$ cat config.mk
export PLATFORM = asap7
export DESIGN_NAME = mem_readout_streamer
export DESIGN_NICKNAME = d
export VERILOG_FILES = /design/src/rtl/mem_readout_streamer_pkg.sv /design/src/rtl/mem_readout_streamer_serializer.sv /design/src/rtl/mem_readout_streamer.sv
export SDC_FILE = /design/constraint.sdc
export NUM_CORES = 1
export LEC_CHECK = 0
export BUFFER_PORTS_ARGS = -buffer_cell BUFx3_ASAP7_75t_R
export CORE_UTILIZATION = 51
export CORNER = BC
export DETAILED_ROUTE_END_ITERATION = 10
export PLACE_DENSITY = 0.88
export SLEW_MARGIN = 20
export SYNTH_ARGS = -nofsm -noshare
export SYNTH_HDL_FRONTEND = slang
export SYNTH_SLANG_ARGS = --single-unit
$ cat constraint.sdc
# times in ps, capacitances in fF
create_clock -name clk -period 230 [get_ports clk]
set_input_delay 46 -clock clk [delete_from_list [all_inputs] [get_ports clk]]
set_output_delay 46 -clock clk [all_outputs]
set_load 1 [all_outputs]
$ cat src/rtl/mem_readout_streamer_pkg.sv
// rtl/mem_readout_streamer_pkg.sv - shared readout state encoding and word/byte width helpers
// Contents: readout_state_e (FSM encoding), word_width() = (digits+1)*radix_bits*burst,
//           num_bytes() = bytes needed to carry one RAM word.
package mem_readout_streamer_pkg;

    typedef enum logic [2:0] {
        ST_IDLE = 3'd0,
        ST_WAIT = 3'd1,
        ST_LOAD = 3'd2,
        ST_SEND = 3'd3,
        ST_DONE = 3'd4
    } readout_state_e;

    function automatic int word_width(input int digits, input int rbits, input int burst);
        return (digits + 1) * rbits * burst;
    endfunction

    function automatic int num_bytes(input int w);
        return (w + 7) / 8;
    endfunction

endpackage

$ cat src/rtl/mem_readout_streamer_serializer.sv
// rtl/mem_readout_streamer_serializer.sv - splits one RAM word into bytes, LSB byte first, valid/ready handshake
// Ports: clk, reset (async active-low), clear (sync cancel, wins over load and transfer),
//        load/load_data (capture a word), ready (downstream accept),
//        out_byte/out_valid (current byte), last_xfer (final byte of the word accepted this cycle).
module readout_byte_serializer #(
    parameter int W  = 33,
    parameter int NB = 5
) (
    input  logic         clk,
    input  logic         reset,
    input  logic         clear,
    input  logic         load,
    input  logic [W-1:0] load_data,
    input  logic         ready,
    output logic [7:0]   out_byte,
    output logic         out_valid,
    output logic         last_xfer
);

    localparam int SW = NB * 8;
    localparam int CW = (NB > 1) ? $clog2(NB) : 1;

    logic [SW-1:0] shift;
    logic [CW-1:0] byte_cnt;
    logic          xfer;

    assign xfer      = out_valid && ready && !clear;
    assign last_xfer = xfer && (byte_cnt == CW'(NB - 1));
    assign out_byte  = shift[7:0];

    always_ff @(posedge clk or negedge reset) begin
        if (!reset) begin
            shift     <= '0;
            byte_cnt  <= '0;
            out_valid <= 1'b0;
        end else if (clear) begin
            shift     <= '0;
            byte_cnt  <= '0;
            out_valid <= 1'b0;
        end else if (load) begin
            // zero-extension gives the final byte clean upper bits when W is not a multiple of 8
            shift     <= SW'(load_data);
            byte_cnt  <= '0;
            out_valid <= 1'b1;
        end else if (xfer) begin
            shift <= shift >> 8;
            if (last_xfer) begin
                byte_cnt  <= '0;
                out_valid <= 1'b0;
            end else begin
                byte_cnt <= byte_cnt + CW'(1);
            end
        end
    end

endmodule

$ cat src/rtl/mem_readout_streamer.sv
// rtl/mem_readout_streamer.sv - walks the capture RAM from address 0 and streams every word out as bytes
// Ports: clk, reset (async active-low), start (begin readout pulse), abort (sync cancel),
//        ram_addr/ram_q (RAM read port, 1-cycle latency), out_byte/out_valid/out_ready (byte stream),
//        busy (not idle), done (one-cycle pulse after the last byte is accepted).
module mem_readout_streamer
    import mem_readout_streamer_pkg::*;
#(
    parameter int no_of_digits    = 10,
    parameter int radix_bits      = 3,
    parameter int address_width   = 14,
    parameter int max_ram_address = 4096,
    parameter int burst_index     = 1,
    localparam int W  = word_width(no_of_digits, radix_bits, burst_index),
    localparam int NB = num_bytes(W)
) (
    input  logic                     clk,
    input  logic                     reset,
    input  logic                     start,
    input  logic                     abort,
    output logic [address_width-1:0] ram_addr,
    input  logic [W-1:0]             ram_q,
    output logic [7:0]               out_byte,
    output logic                     out_valid,
    input  logic                     out_ready,
    output logic                     busy,
    output logic                     done
);

    localparam logic [address_width-1:0] LAST_ADDR = address_width'(max_ram_address - 1);

    readout_state_e state, state_nx;
    logic           load;
    logic           addr_clr;
    logic           addr_inc;
    logic           last_xfer;

    always_ff @(posedge clk or negedge reset) begin
        if (!reset) begin
            state <= ST_IDLE;
        end else begin
            state <= state_nx;
        end
    end

    always_ff @(posedge clk or negedge reset) begin
        if (!reset) begin
            ram_addr <= '0;
        end else if (addr_clr) begin
            ram_addr <= '0;
        end else if (addr_inc) begin
            ram_addr <= ram_addr + address_width'(1);
        end
    end

    always_comb begin
        state_nx = state;
        load     = 1'b0;
        addr_clr = 1'b0;
        addr_inc = 1'b0;
        if (abort) begin
            state_nx = ST_IDLE;
            addr_clr = 1'b1;
        end else begin
            case (state)
                ST_IDLE: begin
                    if (start) begin
                        state_nx = ST_WAIT;
                        addr_clr = 1'b1;
                    end
                end
                // address was presented on entry; RAM data lands at the end of this cycle
                ST_WAIT: state_nx = ST_LOAD;
                ST_LOAD: begin
                    load     = 1'b1;
                    state_nx = ST_SEND;
                end
                ST_SEND: begin
                    if (last_xfer) begin
                        if (ram_addr == LAST_ADDR) begin
                            state_nx = ST_DONE;
                        end else begin
                            addr_inc = 1'b1;
                            state_nx = ST_WAIT;
                        end
                    end
                end
                ST_DONE: begin
                    addr_clr = 1'b1;
                    state_nx = ST_IDLE;
                end
                default: state_nx = ST_IDLE;
            endcase
        end
    end

    assign busy = (state != ST_IDLE);
    assign done = (state == ST_DONE);

    readout_byte_serializer #(
        .W  (W),
        .NB (NB)
    ) u_serializer (
        .clk       (clk),
        .reset     (reset),
        .clear     (abort),
        .load      (load),
        .load_data (ram_q),
        .ready     (out_ready),
        .out_byte  (out_byte),
        .out_valid (out_valid),
        .last_xfer (last_xfer)
    );

endmodule

==> results of run 1 <==
[power groups by stage]
stage | combinational, mW | sequential, mW | clock [mW]
floorplan | 0.122 | 0.258 | 0
global placement | 0.158 | 0.260 | 0
detailed placement | 0.160 | 0.260 | 0
CTS | 0.161 | 0.253 | 0.157
global route | 0.169 | 0.255 | 0.165
finish | 0.161 | 0.253 | 0.156
[cells by family after synthesis]
family | share of synthesized area
xor+xnor | 0.00699
simple gates | 0.232
buf+inv | 0.0842
other cells | 0.000953
compound gates | 0.231
flops | 0.446
[registers in the layout, summed over array words and instances (netlist names)]
| signal | count |
|---|---|
| u_serializer.shift | 33 |
| u_serializer.out_valid | 1 |
| u_serializer.byte_cnt | 3 |
| ram_addr | 14 |
| state | 3 |
[synth_stat cells]
| cell type | instances | area, um^2 |
|---|---|---|
| AND3x1 | 35 | 3.06 |
| OR4x1 | 4 | 0.408 |
| OR3x1 | 9 | 0.787 |
| BUFx2 | 26 | 1.90 |
| NOR3x1 | 1 | 0.160 |
| AO21x1 | 20 | 1.75 |
| DFFASRHQNx1 | 54 | 20.5 |
| OA211x2 | 4 | 0.467 |
| NOR2x1 | 14 | 1.22 |
| INVx2 | 1 | 0.0583 |
| XNOR2x2 | 1 | 0.160 |
| OR2x2 | 5 | 0.437 |
| AO21x2 | 1 | 0.102 |
| OAI21x1 | 2 | 0.233 |
| AND4x1 | 5 | 0.510 |
| BUFx4f | 1 | 0.117 |
| NAND3x2 | 1 | 0.292 |
| AND3x2 | 1 | 0.102 |
| XOR2x2 | 1 | 0.160 |
| TIEHIx1 | 1 | 0.0437 |
| OR5x1 | 1 | 0.117 |
| AOI21x1 | 4 | 0.467 |
| AOI211x1 | 23 | 4.02 |
| NAND2x1 | 8 | 0.700 |
| AO22x1 | 1 | 0.131 |
| OA21x2 | 20 | 2.04 |
| INVx1 | 35 | 1.53 |
| AND2x2 | 29 | 2.54 |
| AND5x2 | 1 | 0.292 |
| AO32x1 | 8 | 0.933 |
| AO221x1 | 3 | 0.437 |
| BUFx3 | 3 | 0.262 |
[cell type report]
type                       instances  area, um^2
tap                               68        1.98
multi-input combinational        202        21.5
clock buffer                       6       0.437
inverter                          36        1.59
timing repair buffer              77        6.85
fill                             438        31.3
tie                               54        2.36
clock inverter                     2       0.160
sequential                        54        20.5
[routing by layer]
| layer | up-vias | global-route usage | share of wire |
|---|---|---|---|
| M7 | - | 0 | 0 |
| M6 | 0 | 0 | 0 |
| M5 | 0 | 0.0345 | 0.055 |
| M4 | 49 | 0.0162 | 0.086 |
| M3 | 238 | 0.176 | 0.52 |
| M2 | 1793 | 0.182 | 0.34 |
| M1 | 1267 | - | - |
[critical path: cells and delay by family (launching register included)]
family | cells | cell delay [ps]
and+or+nand+nor | 4 | 126
DFF | 1 | 53
AOI/OAI and AO/OA | 1 | 35
[metrics by stage]
| step | power, mW | std cells | setup WS, ps | utilization |
|---|---|---|---|---|
| after floorplan | 0.380 | 376 | 11.5 | - |
| after global placement | 0.418 | 491 | 19.9 | 0.632 |
| after detailed placement | 0.420 | 491 | 13.9 | 0.632 |
| after CTS | 0.571 | 499 | 13.2 | 0.639 |
| after global routing | 0.589 | 499 | 6.36 | 0.639 |
| final | 0.570 | 499 | 10.2 | 0.639 |
[path summary, 6_finish.rpt]
kind,startpoint,slack [ps],depth (start not counted),endpoint
max in group asynchronous,reset,183,1,u_serializer.shift[6]
worst max register to register,ram_addr[7],10,5,ram_addr[13]
worst min-delay path,ram_q[29],8,2,u_serializer.shift[29]
worst min register to register,ram_addr[7],43,1,ram_addr[7]
worst max-delay path,ram_addr[7],10,5,ram_addr[13]
min in group asynchronous,reset,13,1,ram_addr[2]
[layout by cell type, fill, tap and decap left out, types with 5 or more instances in the layout]
cell type    count
BUFx3           75
DFFASRHQNx1     54
TIEHIx1         54
INVx1           35
AND3x1          35
AND2x2          29
AOI211x1        23
AO21x1          20
OA21x2          20
NOR2x1          14
OR3x1            9
NAND2x1          8
AO32x1           8
BUFx2            6
OR2x2            5
==> flow_metrics.env, run 1 <==
export IMPL_die_h_um=11.5
export IMPL_hpwl_um=662
export IMPL_diodes=0
export IMPL_slew_violations=0
export IMPL_ys_seq_elements=54
export IMPL_yosys_warnings=1
export IMPL_grt_ovfl_total=0
export IMPL_cp_start_kind="flop"
export IMPL_p_sw_mw=0.212
export IMPL_cp_cell_sequence="OR5x1 > OR4x1 > AND3x2 > OA211x2 > OR3x1"
export IMPL_placed_area_um2=54.8
export IMPL_core_um2=86.8
export IMPL_dr_first_iter_drc_count=101
export IMPL_post_cts_resized=0
export IMPL_track_usage=0.0837
export IMPL_worst_clock_skew_ps=4.64
export IMPL_finalHoldViolations=0
export IMPL_synthToLayoutAreaGrowth_pct=20.7
export IMPL_dieWidth_um=11.5
export IMPL_rows=34
export IMPL_routedWlPerCell_um=1.79
export IMPL_drtPass1Iterations=4
export IMPL_path_clk_slew_ps=36
export IMPL_finalNetCount=468
export IMPL_dr_wl_m3_um=460
export IMPL_timing_hold_ws_ps=8.14
export IMPL_max_cap_violations=0
export IMPL_p_comb_frac=0.282
export IMPL_place_congestion=0.567
export IMPL_viasPerCell=6.71
export IMPL_setup_viol=0
export IMPL_path_class="reg2reg"
export IMPL_routed_wl_um=891
export IMPL_stdcell_area_um2=55.4
export IMPL_worstPathRequired_ps=270
export IMPL_clock_sinks=54
export IMPL_synthCells=323
export IMPL_grt_pass1_vias=3264
export IMPL_endpoint_kind="flop"
export IMPL_dieArea_um2=132
export IMPL_slowest_stage="DFFASRHQNx1"
export IMPL_via_count=3347
export IMPL_p_clk_frac=0.273
export IMPL_rsz0062_at_grt="false"
export IMPL_cts_made_buffers=5
export IMPL_syn_cell_area_um2=45.9
export IMPL_ant_nets=0
export IMPL_maxClockFrequency_mhz=4550
export IMPL_grt_max_degree=55
export IMPL_period_share=0.956
export IMPL_peakVddDrop_v=0.00369
export IMPL_synth_area_per_cell_um2=0.142
export IMPL_drc_errors=0
export IMPL_ctsHoldBuffers=0
export IMPL_p_int_mw=0.358
export IMPL_cts_tree="built"
export IMPL_port_buffers=62
export IMPL_arrival_ps=260
export IMPL_h_tree_depth=2
export IMPL_p_leak_nw=27.6
export IMPL_drive_gt1_frac=0.350
export IMPL_clkLatencyLatePin_ps=44
export IMPL_p_seq_frac=0.444
export IMPL_max_stage_delay_ps=53
export IMPL_synth_cell_types=32
export IMPL_grt_pass1_wl_um=1480
export IMPL_start_util=0.529
export IMPL_cts_root_buf="BUFx2"
export IMPL_period_minus_slack_ps=220
export IMPL_boundaryPins=63
export IMPL_postCtsSetupBuffers=0
export IMPL_wl_m4_um=77
export IMPL_wl_m2_um=302
export IMPL_fin_tns_setup_ps=0
export IMPL_worst_path_max_fanout=17
export IMPL_ys_seq_area_frac=0.446
export IMPL_outcome="finished, final reports clean"
export IMPL_power_density_nw_per_um2=10300
export IMPL_clock_path_buffers=2
export IMPL_slew_headroom=0.603
export IMPL_max_slew_worst_pin_slew_ps=127
export IMPL_worstHoldPathType="in2reg"
export IMPL_power_share_switching=0.371
Note: power is estimated with default switching activity, not from simulation.
==> run 2, diff against run 1 <==
--- a/config.mk
+++ b/config.mk
@@ -6,11 +6,13 @@
 export NUM_CORES = 1
 export LEC_CHECK = 0
 export BUFFER_PORTS_ARGS = -buffer_cell BUFx3_ASAP7_75t_R
-export CORE_UTILIZATION = 51
+export CORE_UTILIZATION = 50
 export CORNER = BC
 export DETAILED_ROUTE_END_ITERATION = 10
-export PLACE_DENSITY = 0.88
+export PLACE_DENSITY = 0.87
 export SLEW_MARGIN = 20
 export SYNTH_ARGS = -nofsm -noshare
 export SYNTH_HDL_FRONTEND = slang
+export SYNTH_HIERARCHICAL = 1
+export SYNTH_MINIMUM_KEEP_SIZE = 0
 export SYNTH_SLANG_ARGS = --single-unit
==> run 2 against run 1 <==
Against the previous run: synthesized area decreased by 11%; core utilization decreased by 0.63 points; clock skew increased by 0.26 ps; cell area decreased by 8.3%; register-to-register slack got worse by 3 ps; combinational power increased by 4%; die area decreased by 7.4%; global-route usage decreased by 0.83 points; hold slack got worse by 3.6 ps; synthesized cell count decreased by 13%; non-clock buffer count increased by 1; critical endpoint is now u_serializer/shift[22].
==> flow_metrics.env, run 2 <==
export IMPL_outcome="finished, final reports clean"
export IMPL_cp_start_kind="flop"
export IMPL_worstHoldPathType="in2async"
export IMPL_cts_made_buffers=5
export IMPL_period_share=0.970
export IMPL_synth_top_area_share=0.499
export IMPL_diodes=0
export IMPL_max_cap_violations=0
export IMPL_post_place_cells=449
export IMPL_dieWidth_um=11.1
export IMPL_rsz0062_at_grt="false"
export IMPL_rows=33
export IMPL_slowest_stage="DFFASRHQNx1"
export IMPL_critical_path_top_delay_family="simple AND/OR/NAND/NOR gates"
export IMPL_layout_setup_ws_ps=6.85
export IMPL_dr_first_iter_drc_count=120
export IMPL_core_um2=80.4
export IMPL_ys_seq_elements=54
export IMPL_die_h_um=11.1
export IMPL_grt_pass1_vias=2833
export IMPL_ys_flop_type="DFFASRHQNx1"
export IMPL_drive_gt1_frac=0.351
export IMPL_dieArea_um2=122
export IMPL_boundaryPins=63
export IMPL_worstPathRequired_ps=259
export IMPL_period_minus_slack_ps=223
export IMPL_cts_root_buf="BUFx2"
export IMPL_endpoint_kind="flop"
export IMPL_synth_async_reset_ratio=1.00
export IMPL_place_congestion=0.552
export IMPL_peakVddDrop_v=0.00345
export IMPL_worst_path_max_fanout=25
export IMPL_synth_most_common_cell="INVx1"
export IMPL_fin_tns_setup_ps=0
export IMPL_worst_clock_skew_ps=4.90
export IMPL_cp_cell_sequence="INVx1 > NOR2x1 > AND3x1 > NOR2x2 > BUFx3 > NAND2x2 > OA21x2"
export IMPL_largest_reg_flops=33
export IMPL_synthToLayoutAreaGrowth_pct=23.9
export IMPL_synth_top_cells_by_area="DFFASRHQNx1 50%, AO221x1 8.9%, OA21x2 7.2%, INVx1 6.1%, AND3x1 2.6%"
export IMPL_crit_buf_inv=2
export IMPL_viasPerCell=6.51
export IMPL_track_usage=0.0754
export IMPL_layout_commonest_cell="BUFx3"
export IMPL_synth_top_area_cell="DFFASRHQNx1"
export IMPL_routed_wl_um=753
export IMPL_layout_common_cells="77 x BUFx3, 57 x INVx1, 54 x DFFASRHQNx1, 54 x TIEHIx1, 30 x OA21x2"
export IMPL_slew_headroom=0.516
export IMPL_syn_cell_area_um2=41.0
export IMPL_hpwl_um=551
export IMPL_max_slew_worst_pin_slew_ps=155
export IMPL_regMostFlops="u_serializer/shift"
export IMPL_p_total_mw=0.604
export IMPL_p_leak_nw=23.1
export IMPL_power_density_nw_per_um2=11900
export IMPL_yosys_warnings=33
export IMPL_clock_sinks=54
export IMPL_h_tree_depth=2
export IMPL_path_clk_slew_ps=34
export IMPL_via_count=3007
export IMPL_finalNonFillerCells=462
export IMPL_drc_errors=0
export IMPL_setup_viol=0
export IMPL_start_util=0.510
export IMPL_arrival_ps=253
export IMPL_drtPass1Iterations=4
export IMPL_synthCells=280
export IMPL_clock_path_buffers=2
export IMPL_synth_area_per_cell_um2=0.146
export IMPL_grt_ovfl_total=0
export IMPL_maxClockFrequency_mhz=4480
export IMPL_post_cts_resized=0
export IMPL_max_stage_delay_ps=48
export IMPL_finalNetCount=433
export IMPL_cts_tree="built"
export IMPL_ctsHoldBuffers=0
export IMPL_finalHoldViolations=0
export IMPL_routedWlPerCell_um=1.63
export IMPL_top_regs="u_serializer/shift x33, ram_addr x14"
export IMPL_port_buffers=62
export IMPL_slew_violations=0
export IMPL_path_class="reg2reg"
export IMPL_synth_common_cells="57 x INVx1, 54 x DFFASRHQNx1, 29 x OA21x2"
export IMPL_ant_nets=0
export IMPL_grt_pass1_wl_um=1230
export IMPL_timing_hold_ws_ps=4.54
export IMPL_synth_cell_types=31
export IMPL_place_ws_ps=5.04
export IMPL_ys_seq_area_frac=0.499
export IMPL_grt_max_degree=55
export IMPL_clkLatencyLatePin_ps=43
[run 2: cell types whose count changed in the layout (fill, tap and decap cells not counted), moves of 5 or more]
cell and change:
AOI211x1 -23, AO221x1 +22, AND2x2 -25, AO21x1 -13
INVx1 +22, AND3x1 -23, OA21x2 +10, OAI21x1 +6
NOR2x1 -5
[run 2: logic make-up after synthesis]
logic type	Yosys count	share of synthesized area
buffers and inverters	82	0.118
other	2	0.00213
AO/OA/AOI/OAI	87	0.252
XOR/XNOR	2	0.00782
flip-flops	54	0.499
AND/OR/NAND/NOR	53	0.120
[run 2: layout make-up]
class | count | area (um^2)
clock buffer | 6 | 0.437
clock inverter | 2 | 0.160
fill | 444 | 29.5
inverter | 59 | 2.64
multi-input combinational | 143 | 15.9
sequential | 54 | 20.5
tap | 66 | 1.92
tie | 54 | 2.36
timing repair buffer | 78 | 6.88
[run 2: timing repair]
action | CTS | global route
cloned | 0 | 1
setup endpoints to repair | 1 | 17
pin swaps | 1 | 4
setup buffers | 1 | 3
[run 2: path summary, 6_finish.rpt]
| path | end | slack (ps) | start | depth (start not counted) |
|---|---|---|---|---|
| min | u_serializer/byte_cnt[2] | 5 | reset | 1 |
| max | u_serializer/shift[22] | 7 | state[2] | 7 |
| min in group clk | u_serializer/shift[31] | 15 | ram_q[31] | 2 |
| min reg2reg | ram_addr[7] | 43 | ram_addr[7] | 1 |
| max in group asynchronous | u_serializer/shift[1] | 178 | reset | 1 |
| max reg2reg | u_serializer/shift[22] | 7 | state[2] | 7 |
[run 2: per-layer routing]
metal / GRT usage / vias to the layer above / wire (um)
M1: - / 1133 / -
M5: 0.0300 / 0 / 41
M7: 0 / - / 0
M4: 0.0217 / 45 / 90
M6: 0 / 0 / 0
M3: 0.149 / 237 / 376
M2: 0.170 / 1592 / 245
[run 2: metrics by stage]
step / util / cell area, um^2
after global placement: 0.619 / 49.7
final: 0.632 / 50.8
after detailed placement: 0.619 / 49.7
after floorplan: - / 43.5
after CTS: 0.627 / 50.4
after global routing: 0.632 / 50.8
[run 2: where the power goes]
group	switching (mW)	internal (mW)
Clock	0.110	0.0411
Sequential	0.0106	0.275
Combinational	0.0819	0.0846
==> run 3, diff against run 2 <==
--- a/config.mk
+++ b/config.mk
@@ -10,6 +10,7 @@
 export CORNER = BC
 export DETAILED_ROUTE_END_ITERATION = 10
 export PLACE_DENSITY = 0.87
+export RECOVER_POWER = 25
 export SLEW_MARGIN = 20
 export SYNTH_ARGS = -nofsm -noshare
 export SYNTH_HDL_FRONTEND = slang
==> run 3 against run 2 <==
Against the previous run: non-clock buffer count is the same; clock skew is the same; via count unchanged; critical path type unchanged; sequential power hardly changed; cell count is the same; critical endpoint unchanged; hold slack better by 10 ps; sequential cell count did not move; wire length unchanged; cell area is essentially flat.
==> flow_metrics.env, run 3 (synthesized netlist as in run 2, its figures left out) <==
export IMPL_via_count=3007
export IMPL_outcome="finished, final reports clean"
export IMPL_start_util=0.510
export IMPL_track_usage=0.0754
export IMPL_timing_hold_ws_ps=14.7
export IMPL_final_util=0.632
export IMPL_multi_input_area_um2=15.9
export IMPL_cp_start_kind="flop"
export IMPL_slowest_stage="DFFASRHQNx1"
export IMPL_clock_path_buffers=2
export IMPL_max_slew_worst_pin_slew_ps=200
export IMPL_ant_nets=0
export IMPL_port_buffers=62
export IMPL_period_minus_slack_ps=223
export IMPL_hpwl_um=551
export IMPL_layout_commonest_cell="BUFx3"
export IMPL_drc_errors=0
export IMPL_diodes=0
export IMPL_clkLatencyLatePin_ps=43
export IMPL_fin_tns_setup_ps=0
export IMPL_register_area_um2=20.5
export IMPL_worst_clock_skew_ps=4.90
export IMPL_setup_viol=0
export IMPL_layout_common_cells="76 x BUFx3, 57 x INVx1, 54 x DFFASRHQNx1, 54 x TIEHIx1, 30 x OA21x2"
export IMPL_routedWlPerCell_um=1.63
export IMPL_rows=33
export IMPL_placed_area_um2=49.7
export IMPL_place_congestion=0.552
export IMPL_die_h_um=11.1
export IMPL_worstHoldPathType="in2reg"
export IMPL_finalHoldViolations=0
export IMPL_crit_buf_inv=2
export IMPL_clock_sinks=54
export IMPL_power_density_nw_per_um2=11900
export IMPL_path_class="reg2reg"
export IMPL_peakVddDrop_v=0.00345
export IMPL_fillers=443
export IMPL_stdcell_area_um2=50.8
export IMPL_cp_num_cells=7
export IMPL_worst_path_max_fanout=25
export IMPL_cts_tree="built"
export IMPL_max_cap_violations=0
export IMPL_maxClockFrequency_mhz=4480
export IMPL_rsz0062_at_grt="false"
export IMPL_r2r_end="u_serializer/shift[22]"
export IMPL_cts_root_buf="BUFx2"
export IMPL_grt_ovfl_total=0
export IMPL_grt_max_degree=55
export IMPL_dieWidth_um=11.1
export IMPL_boundaryPins=63
export IMPL_cp_cell_sequence="INVx1 > NOR2x1 > AND3x1 > NOR2x2 > BUFx3 > NAND2x2 > OA21x2"
export IMPL_period_share=0.970
export IMPL_cts_made_buffers=5
export IMPL_drive_gt1_frac=0.351
export IMPL_arrival_ps=253
export IMPL_dr_first_iter_drc_count=120
export IMPL_core_um2=80.4
export IMPL_path_clk_slew_ps=34
export IMPL_ff2ff_path_depth=7
export IMPL_top_regs="u_serializer/shift x33, ram_addr x14"
export IMPL_viasPerCell=6.51
export IMPL_slew_violations=0
export IMPL_finalNetCount=433
export IMPL_post_place_cells=449
export IMPL_h_tree_depth=2
export IMPL_endpoint_kind="flop"
export IMPL_setup_worst_path_end="u_serializer/shift[22]"
export IMPL_hold_path_depth=2
export IMPL_post_cts_resized=0
export IMPL_synthToLayoutAreaGrowth_pct=23.9
export IMPL_regMostFlops="u_serializer/shift"
export IMPL_crit_start="state[2]"
export IMPL_slew_headroom=0.375
export IMPL_drtPass1Iterations=4
export IMPL_worstPathRequired_ps=259
export IMPL_reg2reg_slack_ps=7
export IMPL_routed_wl_um=753
export IMPL_p_leak_nw=23.0
export IMPL_max_stage_delay_ps=48
export IMPL_finalNonFillerCells=462
export IMPL_grt_pass1_vias=2833
export IMPL_largest_reg_flops=33
export IMPL_grt_pass1_wl_um=1230
export IMPL_dieArea_um2=122
export IMPL_timing_rr_start="state[2]"
export IMPL_critical_path_top_delay_family="simple AND/OR/NAND/NOR gates"
-- run 3: changes by cell type in the layout (fill, tap and decap cells not counted) --
cell / change
BUFx3: -1
BUFx2: +1
-- run 3: worst min path at each step --
stage	start	endpoint	slack, ps
3_3_place_gp	ram_addr[7]	ram_addr[7]	42
2_1_floorplan	reset	ram_addr[0]	29
4_1_cts	ram_q[31]	u_serializer/shift[31]	14
5_1_grt	ram_q[31]	u_serializer/shift[31]	11
6_report	ram_q[31]	u_serializer/shift[31]	15
3_5_place_dp	ram_addr[7]	ram_addr[7]	43
-- run 3: report_power, final --
| group | switching [mW] | internal [mW] | leakage, nW |
|---|---|---|---|
| Clock | 0.110 | 0.0411 | 0.375 |
| Sequential | 0.0106 | 0.275 | 5.79 |
| Combinational | 0.0819 | 0.0845 | 16.9 |
-- run 3: metal layers --
layer | up-vias | part of all wire | global-route usage | wire length [um]
M1 | 1133 | - | - | -
M7 | - | 0 | 0 | 0
M6 | 0 | 0 | 0 | 0
M5 | 0 | 0.054 | 0.0300 | 41
M4 | 45 | 0.12 | 0.0217 | 90
M2 | 1592 | 0.33 | 0.170 | 245
M3 | 237 | 0.50 | 0.149 | 376
-- run 3: per-stage QoR --
| stage | setup slack, ps | total power [mW] |
|---|---|---|
| CTS | 2.65 | 0.604 |
| detailed placement | 5.04 | 0.457 |
| finish | 6.85 | 0.604 |
| global placement | 7.35 | 0.455 |
| floorplan | 3.51 | 0.420 |
| global route | 1.90 | 0.628 |
-- run 3: final cells by class --
class / instances / share of cell area
Inverter: 59 / 0.0520
Timing Repair Buffer: 78 / 0.135
Multi-Input combinational cell: 143 / 0.314
Tap cell: 66 / 0.0379
Clock buffer: 6 / 0.00861
Sequential cell: 54 / 0.403
Tie cell: 54 / 0.0465
Clock inverter: 2 / 0.00316
-- run 3: repair_timing --
| action | in CTS | in global routing |
|---|---|---|
| pin swaps | 1 | 4 |
| setup buffers | 1 | 3 |
| hold buffers | 0 | 0 |
| setup endpoints to repair | 1 | 17 |
| gates cloned | 0 | 1 |
